File: config.mk
export PLATFORM = asap7
export DESIGN_NAME = alu_operand_stage
export DESIGN_NICKNAME = d
export VERILOG_FILES = /design/src/rtl/alu_operand_stage.sv
export SDC_FILE = /design/constraint.sdc
export NUM_CORES = 1
export LEC_CHECK = 0
export BUFFER_PORTS_ARGS = -buffer_cell BUFx2_ASAP7_75t_R
export CAP_MARGIN = 15
export CORE_ASPECT_RATIO = 2
export CORE_MARGIN = 1
export CORE_UTILIZATION = 33
export CORNER = WC
export DETAILED_ROUTE_END_ITERATION = 10
export SYNTH_ARGS = -nofsm -noshare
export SYNTH_HDL_FRONTEND = slang
export SYNTH_SLANG_ARGS = --single-unit
export TNS_END_PERCENT = 50
File: constraint.sdc
# times in ps, capacitances in fF
create_clock -name clk -period 600 [get_ports clk]
set_input_delay 120 -clock clk [delete_from_list [all_inputs] [get_ports clk]]
set_output_delay 120 -clock clk [all_outputs]
set_load 10 [all_outputs]
File: src/rtl/alu_operand_stage.sv
// LC2K ID/EX operand stage: forwards, selects and registers ALU operands A/B plus store/compare data.
// One-cycle latency; load-use hazards and a held output both deassert in_ready, flush always consumes.
module alu_operand_stage #(
    parameter int DATA_W     = 32,
    parameter int OFFSET_W   = 16,
    parameter int REG_ADDR_W = 3,
    parameter int NUM_FWD    = 2,
    parameter int REG0_ZERO  = 1,
    parameter int CNT_W      = 16
) (
    input  logic                           clk,
    input  logic                           rst_n,
    input  logic                           flush,
    input  logic                           in_valid,
    output logic                           in_ready,
    input  logic [REG_ADDR_W-1:0]          in_regA_addr,
    input  logic [REG_ADDR_W-1:0]          in_regB_addr,
    input  logic [DATA_W-1:0]              in_regA_value,
    input  logic [DATA_W-1:0]              in_regB_value,
    input  logic [OFFSET_W-1:0]            in_offset,
    input  logic                           in_valb_sel,
    input  logic                           in_useA,
    input  logic                           in_useB,
    input  logic [NUM_FWD-1:0]             fwd_valid,
    input  logic [NUM_FWD*REG_ADDR_W-1:0]  fwd_dest,
    input  logic [NUM_FWD*DATA_W-1:0]      fwd_data,
    input  logic [NUM_FWD-1:0]             fwd_pending,
    output logic                           out_valid,
    input  logic                           out_ready,
    output logic [DATA_W-1:0]              out_alu_a,
    output logic [DATA_W-1:0]              out_alu_b,
    output logic [DATA_W-1:0]              out_regB,
    output logic [CNT_W-1:0]               stall_count
);

    localparam int EXT_W = DATA_W - OFFSET_W;

    typedef struct packed {
        logic              hit;
        logic              pend;
        logic [DATA_W-1:0] value;
    } fwdRes_t;

    // Lowest index wins, so a younger non-pending producer shadows an older pending one.
    function automatic fwdRes_t lookup(
        input logic [REG_ADDR_W-1:0]         addr,
        input logic [DATA_W-1:0]             regVal,
        input logic [NUM_FWD-1:0]            fv,
        input logic [NUM_FWD*REG_ADDR_W-1:0] fd,
        input logic [NUM_FWD*DATA_W-1:0]     fdat,
        input logic [NUM_FWD-1:0]            fp
    );
        fwdRes_t res;
        logic [DATA_W-1:0] hitData;
        res.hit  = 1'b0;
        res.pend = 1'b0;
        hitData  = '0;
        for (int i = NUM_FWD - 1; i >= 0; i--) begin
            if (fv[i] && (fd[i*REG_ADDR_W +: REG_ADDR_W] == addr)) begin
                res.hit  = 1'b1;
                res.pend = fp[i];
                hitData  = fdat[i*DATA_W +: DATA_W];
            end
        end
        if ((REG0_ZERO != 0) && (addr == '0)) begin
            res.hit   = 1'b0;
            res.pend  = 1'b0;
            res.value = '0;
        end else begin
            res.value = (res.hit && !res.pend) ? hitData : regVal;
        end
        return res;
    endfunction

    fwdRes_t           resA;
    fwdRes_t           resB;
    logic [DATA_W-1:0] extOffset;
    logic              hazard;
    logic              capture;

    always_comb begin
        resA = lookup(in_regA_addr, in_regA_value, fwd_valid, fwd_dest, fwd_data, fwd_pending);
        resB = lookup(in_regB_addr, in_regB_value, fwd_valid, fwd_dest, fwd_data, fwd_pending);
    end

    assign extOffset = {{EXT_W{in_offset[OFFSET_W-1]}}, in_offset};

    assign hazard = in_valid & ((in_useA & resA.hit & resA.pend) |
                                (in_useB & resB.hit & resB.pend));

    // Reset forces ready high so upstream never sees a stall while the stage is cleared.
    assign in_ready = !rst_n | flush | (!hazard & (!out_valid | out_ready));
    assign capture  = in_valid & in_ready & !flush;

    always_ff @(posedge clk or negedge rst_n) begin
        if (!rst_n) begin
            out_valid <= 1'b0;
            out_alu_a <= '0;
            out_alu_b <= '0;
            out_regB  <= '0;
        end else if (flush) begin
            out_valid <= 1'b0;
        end else if (capture) begin
            out_valid <= 1'b1;
            out_alu_a <= resA.value;
            out_alu_b <= in_valb_sel ? resB.value : extOffset;
            out_regB  <= resB.value;
        end else if (out_ready) begin
            out_valid <= 1'b0;
        end
    end

    always_ff @(posedge clk or negedge rst_n) begin
        if (!rst_n) begin
            stall_count <= '0;
        end else if (hazard && !flush && (stall_count != {CNT_W{1'b1}})) begin
            stall_count <= stall_count + CNT_W'(1);
        end
    end

endmodule

* Word level (Yosys, flattened, before mapping) *
Cells that the tools add are included.

storage, ports and cells
  memory bits (read-only) = 0
  output and inout bits = 114
  word-level logic and storage cells = 60
  memory bits (writable) = 0
  flip-flop bits (word level) = 113
  bits in latches = 0
  memories kept = 0

cells by class
  equal/unequal tests = 5
  multiplexer cells = 18
  magnitude comparators = 0
  add/subtract/negate cells = 1
  reductions and logical operators = 18
  multipliers = 0
  div/mod/pow operators = 0
  bitwise gates (word level) = 13
  shift-type cells = 0

operators with widths
  cell                                            count
  2-to-1 mux 32 bit                               9
  adder 16 x 1 -> 16 bit (second input constant)  1
  != test 16 bit (second input constant)          1
  equality test 3 bit                             4
  2-to-1 mux 2 bit                                6
  AND 1 bit                                       8
  logical AND 1 bit                               8
  logical NOT 1 bit                               6
  logical NOT 3 bit                               2
  OR 1 bit                                        4
  2-to-1 mux 1 bit                                3
  nonzero test 3 bit                              1
  AND reduction 2 bit                             1
  inverter 1 bit                                  1

* Depth between registers and ports, before layout *
Gate-level depths: netlist of the first run.

  word-level depth = 16
  gate-level depth with buffers = 10
  depth with buffers taken out = 7

* Least setup slack after synthesis of the first run *
OpenSTA, ideal clock, no wires.

  path kind = input port to output port
  start point = input fwd_dest[0]
  end point = output in_ready
  setup slack = 17.5 ps
  path buffers = 1
  stages = 7
  arrival time = 462.5 ps
  path through = XOR2x2 -> OR4x1 -> BUFx3 -> AO32x1 -> AO32x1 -> NAND2x1 -> AO21x1

between the ends
  word-level cells in the longest chain between the ends = 11

ends and longest elaborated chain
  element                                    line    RTL
  start: declaration                         25      input logic [NUM_FWD*REG_ADDR_W-1:0] fwd_dest,
  equality test 3 bit                        59      if (fv[i] && (fd[i*REG_ADDR_W +: REG_ADDR_W] == addr)) begin
  logical AND 1 bit                          59
  2-to-1 mux 2 bit                           59
  2-to-1 mux 2 bit                           65      if ((REG0_ZERO != 0) && (addr == '0)) begin
  AND 1 bit (on tied branches) (2 in a row)  88, 89
  OR 1 bit *                                 88      assign hazard = in_valid & ((in_useA & resA.hit & resA.pend) |
  AND 1 bit *                                88
  logical NOT 1 bit *                        92      assign in_ready = !rst_n | flush | (!hazard & (!out_valid | out_ready));
  AND 1 bit *                                92
  OR 1 bit *                                 92
  end: declaration                           15      output logic in_ready,

Every way passes the cells marked *; elsewhere a longest branch is shown, timed or not.

* Worst setup path after layout of the first run *
  start point = input fwd_dest[1]
  end point = output in_ready

The elaborated chain is that of the path after synthesis.

==> summary.md, run 1 <==
| Metric | Value |
|---|---|
| # rows | 94 |
| Pre-antenna DRT Iters | 4 |
| H-tree levels | 4 |
| Routed WL | 3.36 mm |
| CP Launch Type | input port |
| P&R area growth vs syn | 36.3% |
| Peak fanout along the critical path | 4 |
| Distinct cell type count after synthesis | 31 |
| WL/cell | 2.36 µm |
| Worst Reg-to-Reg Cells | 7 |
| Die width | 14.8 µm |
| Wl on M2 | 1.20 mm |
| Worst r2r src | stall_count[3] |
| Ys async rst share | 100% |
| Crit path cell chain | BUFx3 -> XOR2x2 -> OR4x1 -> AO32x1 -> AO32x1 -> NAND2x1 -> AO21x1 -> BUFx6f |
| Max VDD drop | 0.00211 V |
| R2R Path End | stall_count[7] |
| Final period util | 98.4% |
| Register-to-register setup slack | 11 ps |
| Root Driver | BUFx8 |
| GRT Overall Usage | 9.93% |
| Clock skew | 9.40 ps |
| Starting Density | 33.4% |
| Drt via density | 6.62 |
| Vias | 9399 |
| Synth Register Bits | 113 |
| Area fraction in compound gates after synthesis | 29.8% |
| Arrival time at the worst endpoint | 470 ps |
| Ys flop type | DFFASRHQNx1 |
| Clk pin slew, worst setup/hold paths | 17 ps |
| HPWL after DPL | 2.69 mm |
| Starting DRT DRC Count | 193 |
| Final Hold Viols | 0 |
| Simple-gate share of the synthesized area | 16.3% |
| Power Density | 5700 nW/µm² |
| CTS tree | done |
| Antenna viol nets, final | 0 |
| CTS Sinks | 113 |
| Synth Warn # | 1 |
| Status | completed |
| GP Congestion | 0.618 |
| Post-Syn Instances | 808 |
| Detailed-route DRC error count | 0 |
| Largest net degree at the start of global routing | 52 |
| TritonCTS buffer count | 17 |
| Total power | 839 µW |
| Hold WC Path Type | input port to async pin |
| M3 wire len | 1.58 mm |
| Slew Viols, Final | 0 |
| Slowest CP cell | AO32x1 |
| RSZ-0062 raised after global routing | no |
| Worst skew pair latency | 113 ps |
| Xor and xnor area share after synthesis | 4.09% |
| Antenna diodes | 0 |
| Endpoints failing setup | 0 |
| CP required | 480 ps |
| Max Fclk | 1.69 GHz |
| Placed Area | 140 µm² |
| Leakage | 1530 nW |
| Share of cells above drive strength 1 | 47.7% |
| Final Instance Area | 147 µm² |
| Max-Cap Viols | 0 |
| Sequential share of the synthesized area | 39.6% |
| Vias in the first global route | 8904 |
| Crit end category | primary output |
| Post-synthesis adder-cell area fraction | 0% |
| Fillers | 1721 |
| Overflow after GRT | 0 |
| Non-Filler Instances | 1420 |
| Placed insts | 1387 |
| Combinational family with the most area after synthesis | compound AO/OA/AOI/OAI gates |
| Minimum clock period | 590 ps |
| Commonest non-fill, non-tap cell in the layout | BUFx2 |
| Most frequent CP cell | AO32x1 |
| Syn avg cell area | 0.134 µm² |
| Hold_ws | 8.28 ps |
| Global-route wire length before repair | 4.95 mm |
| I/O pin cnt | 282 |
| Class of the most critical setup path | input port to primary output |
| Deepest clock path buffer count | 2 |
| CP max stage delay | 67 ps |
| Port Buf Inserts | 281 |
| Die area | 408 µm² |
| DR WL M4 | 407 µm |
| Nets | 1387 |
| Total core area | 323 µm² |
| Max_slew headroom | 16.6% |
| Worst slew pin tran | 267 ps |
| Die height | 27.6 µm |
| Fin util | 45.5% |
| Most frequent cells in the layout | BUFx2, INVx1, DFFASRHQNx1, TIEHIx1, NAND2x1 |
| Mapped Area | 108 µm² |
[metrics by stage]
| step | worst slack [ps] | setup TNS [ps] |
|---|---|---|
| CTS | 5.55 | 0 |
| floorplan | 17.5 | 0 |
| global placement | -5.90 | -137 |
| global route | 1.04 | 0 |
| finish | 9.56 | 0 |
| detailed placement | -6.95 | -165 |
[where the power goes]
group / leakage, nW / internal, mW / switching (mW)
logic: 1080 / 0.119 / 0.210
clock network: 156 / 0.195 / 0.0873
registers: 299 / 0.201 / 0.0248
[cell usage after synthesis, types with 2 or more instances]
cell | count | area, µm²
AO221x1 | 57 | 8.31
AO21x1 | 52 | 4.55
AND4x1 | 4 | 0.408
OR4x1 | 6 | 0.612
AOI21x1 | 4 | 0.467
AND3x1 | 36 | 3.15
AND2x4 | 2 | 0.292
DFFASRHQNx1 | 113 | 42.8
BUFx2 | 41 | 2.99
AND2x2 | 18 | 1.57
AO32x1 | 9 | 1.05
OA21x2 | 97 | 9.90
XNOR2x2 | 15 | 2.41
NAND2x1 | 102 | 8.92
BUFx6f | 11 | 1.60
OR2x2 | 5 | 0.437
OR3x1 | 6 | 0.525
XNOR2x1 | 6 | 1.05
NOR2x1 | 9 | 0.787
BUFx3 | 12 | 1.05
INVx1 | 121 | 5.29
XOR2x2 | 6 | 0.962
OA211x2 | 65 | 7.58
OR4x2 | 2 | 0.233
OAI21x1 | 3 | 0.350
[sequential cells by signal (all words and copies together), names as in the netlist]
name	flops
out_alu_a	32
out_valid	1
out_alu_b	32
out_regB	32
stall_count	16
[worst max-delay path by stage]
| stage | from | to |
|---|---|---|
| after CTS | fwd_dest[0] | in_ready |
| after global routing | stall_count[3] | stall_count[7] |
| after global placement | fwd_dest[0] | out_alu_a[30] |
| after floorplan | fwd_dest[0] | in_ready |
| final | fwd_dest[1] | in_ready |
| after detailed placement | fwd_dest[0] | out_alu_b[26] |
[cell type report]
cell class	count	area, µm²	area share [%]
tap	188	5.48	3.72
clock inverter	5	0.423	0.287
inverter	121	5.29	3.59
timing repair buffer	344	27.0	18.4
sequential	113	42.8	29.1
multi-input combinational	509	54.2	36.8
clock buffer	27	7.00	4.75
tie	113	4.94	3.36
[routing by layer]
metal  track usage, %  share of wire [%]
M5               3.49                4.7
M7                  0                  0
M6                  0                  0
M2               21.0                 36
M4               4.85                 12
M3               19.6                 47
[critical path, delay by kind of cell]
kind,cells,cell delay [ps]
xor+xnor,1,41
simple gates,2,92
buf+inv,2,65
compound gates,3,150
[cells by family after synthesis]
group	Yosys count
flip-flops	113
AND/OR/NAND/NOR	195
AO/OA/AOI/OAI	287
XOR/XNOR	27
other	1
buffers and inverters	185
[repair_timing]
item                                    in CTS  in global routing
endpoints found under the hold margin        0                  0
endpoints found under the setup margin       1                  1
pin swaps                                    0                  4
gates resized for setup                      1                  9
hold buffers                                 0                  0
setup buffers                                0                  1
(Power assumes the default switching activity.)
==> run 2: changes to the inputs <==
--- a/config.mk
+++ b/config.mk
@@ -12,6 +12,7 @@
 export CORE_UTILIZATION = 33
 export CORNER = WC
 export DETAILED_ROUTE_END_ITERATION = 10
+export SLEW_MARGIN = 20
 export SYNTH_ARGS = -nofsm -noshare
 export SYNTH_HDL_FRONTEND = slang
 export SYNTH_SLANG_ARGS = --single-unit
==> constraint.sdc (replaced) <==
# times in ps, capacitances in fF
create_clock -name clk -period 700 [get_ports clk]
set_input_delay 140 -clock clk [delete_from_list [all_inputs] [get_ports clk]]
set_output_delay 140 -clock clk [all_outputs]
set_load 10 [all_outputs]
==> run 2 against run 1 <==
  * Sequential share of layout area increased by 0.69 points
  * Sequential power decreased by 13%
  * Flip-flop and latch count unchanged
  * First-iteration DRC count increased by 89%
==> summary.md, run 2 (synthesis gave the netlist of run 1 again) <==
| Metric | Value |
|---|---|
| Power Density | 4920 nW/µm² (was 5700 nW/µm²) |
| Drt via density | 6.83 (was 6.62) |
| Nets | 1355 (was 1387) |
| Worst r2r src | stall_count[3] (unchanged) |
| Die height | 27.6 µm (unchanged) |
| Max Fclk | 1.52 GHz |
| Most frequent cells in the layout | BUFx2, INVx1, DFFASRHQNx1, TIEHIx1, NAND2x1 (unchanged) |
| Clk pin slew, worst setup/hold paths | 18 ps (was 17 ps) |
| Total core area | 323 µm² (unchanged) |
| Worst Reg-to-Reg Cells | 7 (unchanged) |
| Slowest CP cell | AO32x1 (unchanged) |
| Worst slew pin tran | 196 ps (was 267 ps) |
| Post-CTS setup buffers | 0 (unchanged) |
| Overflow after GRT | 0 (unchanged) |
| Arrival time at the worst endpoint | 518 ps (was 470 ps) |
| Sw power | 276 µW (was 322 µW) |
| Crit end category | primary output (unchanged) |
| WL/cell | 2.48 µm (was 2.36 µm) |
| Endpoints failing setup | 0 (unchanged) |
| GRT Overall Usage | 10.2% (was 9.93%) |
| Internal Power | 430 µW (was 515 µW) |
| Share of cells above drive strength 1 | 46.3% (was 47.7%) |
| RSZ-0062 raised after global routing | no (unchanged) |
| Placed Area | 136 µm² (was 140 µm²) |
| Class of the most critical setup path | input port to primary output (unchanged) |
| Deepest clock path buffer count | 2 (unchanged) |
| Die area | 408 µm² (unchanged) |
| Antenna viol nets, final | 0 (unchanged) |
| Register-to-register setup slack | 81 ps (was 11 ps) |
| Placed insts | 1354 (was 1387) |
| Starting DRT DRC Count | 365 (was 193) |
| Final Hold Viols | 0 (unchanged) |
| I/O pin cnt | 282 (unchanged) |
| Pre-antenna DRT Iters | 4 (unchanged) |
| Non-Filler Instances | 1387 (was 1420) |
| CTS Sinks | 113 (unchanged) |
| Final period util | 94.0% |
| Largest net degree at the start of global routing | 72 (was 52) |
| Port Buf Inserts | 281 (unchanged) |
| Max_slew headroom | 38.9% (was 16.6%) |
| Max-Cap Viols | 0 (unchanged) |
| DR WL M4 | 454 µm (was 407 µm) |
| CP required | 560 ps (was 480 ps) |
| Starting Density | 33.4% (unchanged) |
| P&R area growth vs syn | 33.1% (was 36.3%) |
| Routed WL | 3.45 mm (was 3.36 mm) |
| # rows | 94 (unchanged) |
| Die width | 14.8 µm (unchanged) |
| Vias | 9480 (was 9399) |
| Peak fanout along the critical path | 4 (unchanged) |
| # hold bufs at CTS | 0 (unchanged) |
| Vias in the first global route | 8713 (was 8904) |
| H-tree levels | 4 (unchanged) |
| R2R Path End | stall_count[7] (unchanged) |
| Hold_ws | 30.5 ps (was 8.28 ps) |
| CP max stage delay | 73 ps (was 67 ps) |
| HPWL after DPL | 2.71 mm (was 2.69 mm) |
| Status | completed (unchanged) |
| Slew Viols, Final | 0 (unchanged) |
| Crit path cell chain | BUFx2 -> XOR2x2 -> OR4x1 -> AO21x1 -> AO32x1 -> NAND2x1 -> AO21x1 -> BUFx2 (was BUFx3 -> XOR2x2 -> OR4x1 -> AO32x1 -> AO32x1 -> NAND2x1 -> AO21x1 -> BUFx6f) |
| Root Driver | BUFx8 (unchanged) |
| Wl on M2 | 1.22 mm (was 1.20 mm) |
| Max VDD drop | 0.00177 V (was 0.00211 V) |
| GP Congestion | 0.596 (was 0.618) |
| Clock skew | 9.26 ps (was 9.40 ps) |
| CP Launch Type | input port (unchanged) |
| Worst skew pair latency | 112 ps (was 113 ps) |
| Final Instance Area | 144 µm² (was 147 µm²) |
| Sw frac | 39.0% (was 38.4%) |
| Detailed-route DRC error count | 0 (unchanged) |
| Clock share of power | 33.2% (was 33.6%) |
| Setup TNS | 0 ps (unchanged) |
| Hold WC Path Type | input port to async pin (unchanged) |
| Sequential power share | 27.7% (was 27.0%) |
| Global-route wire length before repair | 5.04 mm (was 4.95 mm) |
| Combinational fraction of design power | 39.1% (was 39.4%) |
| Minimum clock period | 658 ps |
| M3 wire len | 1.60 mm (was 1.58 mm) |
| Commonest non-fill, non-tap cell in the layout | BUFx2 (unchanged) |
| Leakage | 1440 nW (was 1530 nW) |
| TritonCTS buffer count | 17 (unchanged) |
| Fin util | 44.5% (was 45.5%) |
| Cts repair resizes | 0 (was 1) |
| Antenna diodes | 0 (unchanged) |
| Largest regs | out_alu_a: 32 flops, out_alu_b: 32 flops, out_regB: 32 flops (unchanged) |
| CTS tree | done (unchanged) |
==> run 2: cell types whose count changed in the layout (fill, tap and decap cells not counted) <==
cell,before,now
BUFx16f,16,18
BUFx2,302,299
BUFx10,5,4
INVx5,1,3
BUFx8,4,3
INVx3,2,0
BUFx3,20,5
BUFx6f,21,6
==> run 2: layout make-up <==
type	count	area [µm²]
clock buffers	26	6.69
tie cells	113	4.94
clock inverters	5	0.481
well taps	188	5.48
flip-flops and latches	113	42.8
inverters	121	5.29
multi-input cells	509	54.2
repair buffers	312	23.9
fillers	1773	180
==> run 2: per-layer routing <==
| metal | global-route usage (%) | vias to the layer above | share of wire (%) |
|---|---|---|---|
| M1 | - | 3440 | - |
| M2 | 22.4 | 5140 | 35 |
| M3 | 19.4 | 772 | 47 |
| M4 | 4.79 | 126 | 13 |
| M5 | 3.67 | 2 | 4.8 |
| M6 | 0 | 0 | 0 |
| M7 | 0 | - | 0 |
==> run 2: critical path, delay by kind of cell <==
kind	cells	cell delay [ps]
AOI/OAI and AO/OA	3	147
xor gates and xnor gates	1	45
buffers and inverters	2	91
and+or+nand+nor	2	92
==> run 2: power by group through the flow <==
stage | clock network, mW | logic [mW] | registers (mW)
global placement | 0 | 0.276 | 0.198
global route | 0.244 | 0.286 | 0.198
detailed placement | 0 | 0.276 | 0.198
finish | 0.235 | 0.276 | 0.196
floorplan | 0 | 0.216 | 0.194
CTS | 0.238 | 0.277 | 0.196
==> run 2: worst max path at each step <==
stage | startpoint | endpoint | slack [ps] | cells past startpoint
after floorplan | fwd_dest[0] | in_ready | 77 | 7
after global placement | fwd_dest[0] | out_alu_b[15] | 26 | 10
after detailed placement | fwd_dest[0] | out_alu_b[7] | 21 | 10
after CTS | fwd_dest[0] | in_ready | 42 | 8
after global routing | fwd_dest[0] | in_ready | 28 | 8
final | fwd_dest[0] | in_ready | 42 | 8
==> run 2: through the flow <==
stage	power [mW]	setup slack [ps]
2_1_floorplan	0.409	77.5
3_3_place_gp	0.474	25.8
3_5_place_dp	0.474	20.7
4_1_cts	0.712	42.1
5_1_grt	0.728	28.1
6_report	0.707	41.8
==> run 3: changes to the inputs <==
--- a/config.mk
+++ b/config.mk
@@ -12,6 +12,7 @@
 export CORE_UTILIZATION = 33
 export CORNER = WC
 export DETAILED_ROUTE_END_ITERATION = 10
+export PLACE_DENSITY_LB_ADDON = 0.1
 export SLEW_MARGIN = 20
 export SYNTH_ARGS = -nofsm -noshare
 export SYNTH_HDL_FRONTEND = slang
==> run 3 against run 2 <==
  * Maximum frequency shrank 0.70%
  * Clock-buffer cell count decreased by 1
  * Setup slack worse by 4.6 ps
  * Critical endpoint unchanged
==> summary.md, run 3 (synthesis gave the netlist of run 1 again) <==
| Metric | Value |
|---|---|
| Status | completed (unchanged) |
| Max_slew headroom | 41.4% (was 38.9%) |
| Starting DRT DRC Count | 255 (was 365) |
| Max VDD drop | 0.00199 V (was 0.00177 V) |
| Fillers | 1795 (was 1773) |
| Largest net degree at the start of global routing | 51 (was 72) |
| Endpoints failing setup | 0 (unchanged) |
| Final Instance Area | 143 µm² (was 144 µm²) |
| Internal Power | 430 µW (about the same) |
| Combinational fraction of design power | 39.0% (was 39.1%) |
| Share of cells above drive strength 1 | 46.1% (was 46.3%) |
| Pre-antenna DRT Iters | 4 (unchanged) |
| Starting Density | 33.4% (unchanged) |
| HPWL after DPL | 2.60 mm (was 2.71 mm) |
| R2R Path End | stall_count[7] (unchanged) |
| Reg area | 42.8 µm² (unchanged) |
| Worst Reg-to-Reg Cells | 7 (unchanged) |
| Largest regs | out_alu_a: 32 flops, out_alu_b: 32 flops, out_regB: 32 flops (unchanged) |
| Hold WC Path Type | input port to flop (was input port to async pin) |
| Root Driver | BUFx8 (unchanged) |
| Minimum clock period | 663 ps (was 658 ps) |
| Drt via density | 6.64 (was 6.83) |
| CTS tree | done (unchanged) |
| Hold Crit Depth | 2 |
| Placed insts | 1348 (was 1354) |
| Most frequent cells in the layout | BUFx2, INVx1, DFFASRHQNx1, TIEHIx1, NAND2x1 (unchanged) |
| WL/cell | 2.40 µm (was 2.48 µm) |
| Commonest non-fill, non-tap cell in the layout | BUFx2 (unchanged) |
| Clk pin slew, worst setup/hold paths | 17 ps (was 18 ps) |
| Max-Cap Viols | 0 (unchanged) |
| Detailed-route DRC error count | 0 (unchanged) |
| Final WS setup | 37.2 ps (was 41.8 ps) |
| H-tree levels | 4 (unchanged) |
| Die width | 14.8 µm (unchanged) |
| Sw frac | 38.9% (was 39.0%) |
| Antenna diodes | 0 (unchanged) |
| Register-to-register setup slack | 74 ps (was 81 ps) |
| Crit end category | primary output (unchanged) |
| Total core area | 323 µm² (unchanged) |
| Leakage | 1440 nW (about the same) |
| Worst slew pin tran | 188 ps (was 196 ps) |
| Placed Area | 136 µm² (about the same) |
| RSZ-0062 raised after global routing | no (unchanged) |
| Cts repair resizes | 0 (unchanged) |
| Slew Viols, Final | 0 (unchanged) |
| GRT Overall Usage | 9.84% (was 10.2%) |
| Sw power | 274 µW (was 276 µW) |
| P&R area growth vs syn | 32.8% (was 33.1%) |
| Routed WL | 3.31 mm (was 3.45 mm) |
| Fin util | 44.3% (was 44.5%) |
| Worst Min Path Start | flush |
| Setup TNS | 0 ps (unchanged) |
| I/O pin cnt | 282 (unchanged) |
| Global-route wire length before repair | 4.91 mm (was 5.04 mm) |
| # rows | 94 (unchanged) |
| Port Buf Inserts | 281 (unchanged) |
| Post-CTS setup buffers | 0 (unchanged) |
| Hold endpoint | out_valid |
| Antenna viol nets, final | 0 (unchanged) |
| Multi-input gate area | 54.2 µm² (unchanged) |
| Max Fclk | 1.51 GHz (was 1.52 GHz) |
| CP required | 560 ps (about the same) |
| Non-Filler Instances | 1382 (was 1387) |
| Vias | 9170 (was 9480) |
| # hold bufs at CTS | 0 (unchanged) |
| Nets | 1349 (was 1355) |
| Worst skew pair latency | 114 ps (was 112 ps) |
| Sequential power share | 27.7% (about the same) |
| CP Launch Type | input port (unchanged) |
| Power Density | 4910 nW/µm² (was 4920 nW/µm²) |
| Final period util | 94.7% (was 94.0%) |
| Worst r2r src | stall_count[3] (unchanged) |
| Clock skew | 9.72 ps (was 9.26 ps) |
| Die height | 27.6 µm (unchanged) |
| Clock share of power | 33.2% (about the same) |
| Overflow after GRT | 0 (unchanged) |
| Vias in the first global route | 8555 (was 8713) |
| Die area | 408 µm² (unchanged) |
| Deepest clock path buffer count | 2 (unchanged) |
| CTS Sinks | 113 (unchanged) |
| Pre-CTS WS | 35.7 ps (was 20.7 ps) |
| Final Hold Viols | 0 (unchanged) |
| TritonCTS buffer count | 17 (unchanged) |
| Arrival time at the worst endpoint | 523 ps (was 518 ps) |
| Peak fanout along the critical path | 4 (unchanged) |
| Class of the most critical setup path | input port to primary output (unchanged) |
| GP Congestion | 0.576 (was 0.596) |
==> run 3: cell types whose count changed in the layout (fill, tap and decap cells not counted), sizes merged <==
| cell | previous run | this run |
|---|---|---|
| BUF | 338 | 331 |
| INV | 126 | 128 |
==> run 3: power groups by stage <==
stage / logic [mW] / registers [mW] / clock network, mW
floorplan: 0.216 / 0.194 / 0
global placement: 0.276 / 0.197 / 0
CTS: 0.276 / 0.196 / 0.238
global route: 0.285 / 0.198 / 0.244
detailed placement: 0.276 / 0.197 / 0
finish: 0.275 / 0.196 / 0.234
==> run 3: how the worst max path moves through the flow <==
stage          slack [ps]  cells past startpoint        start            to
3_5_place_dp           36                     10  fwd_dest[0]  out_alu_a[8]
2_1_floorplan          77                      7  fwd_dest[0]      in_ready
5_1_grt                30                      8  fwd_dest[0]      in_ready
4_1_cts                41                      8  fwd_dest[0]      in_ready
3_3_place_gp           37                     10  fwd_dest[0]  out_alu_b[7]
6_report               37                      8  fwd_dest[0]      in_ready
==> run 3: critical path: stages <==
cell and delay [ps]:
BUFx2 33, XOR2x2 44, OR4x1 63, AO21x1 46, AO32x1 78, NAND2x1 27
AO21x1 29, BUFx2 57
==> run 3: cell type report <==
| class | instances | share of cell area (%) |
|---|---|---|
| multi-input cells | 509 | 37.8 |
| flip-flops and latches | 113 | 29.9 |
| repair buffers | 306 | 16.3 |
| clock buffers | 25 | 4.65 |
| well taps | 188 | 3.82 |
| inverters | 121 | 3.69 |
| tie cells | 113 | 3.45 |
| clock inverters | 7 | 0.376 |
==> run 3: through the flow <==
| step | total power, mW | hold slack [ps] |
|---|---|---|
| floorplan | 0.409 | 82.1 |
| global placement | 0.473 | 86.0 |
| detailed placement | 0.473 | 85.7 |
| CTS | 0.710 | 39.5 |
| global route | 0.727 | 37.6 |
| finish | 0.705 | 43.0 |
==> run 3: layer usage <==
layer,share of wire (%),wire length [µm],global-route usage (%),vias up
M1,-,-,-,3429
M2,38,1240,21.9,5020
M3,46,1520,18.4,612
M4,13,424,5.36,109
M5,3.7,121,3.00,0
M6,0,0,0,0
M7,0,0,0,-
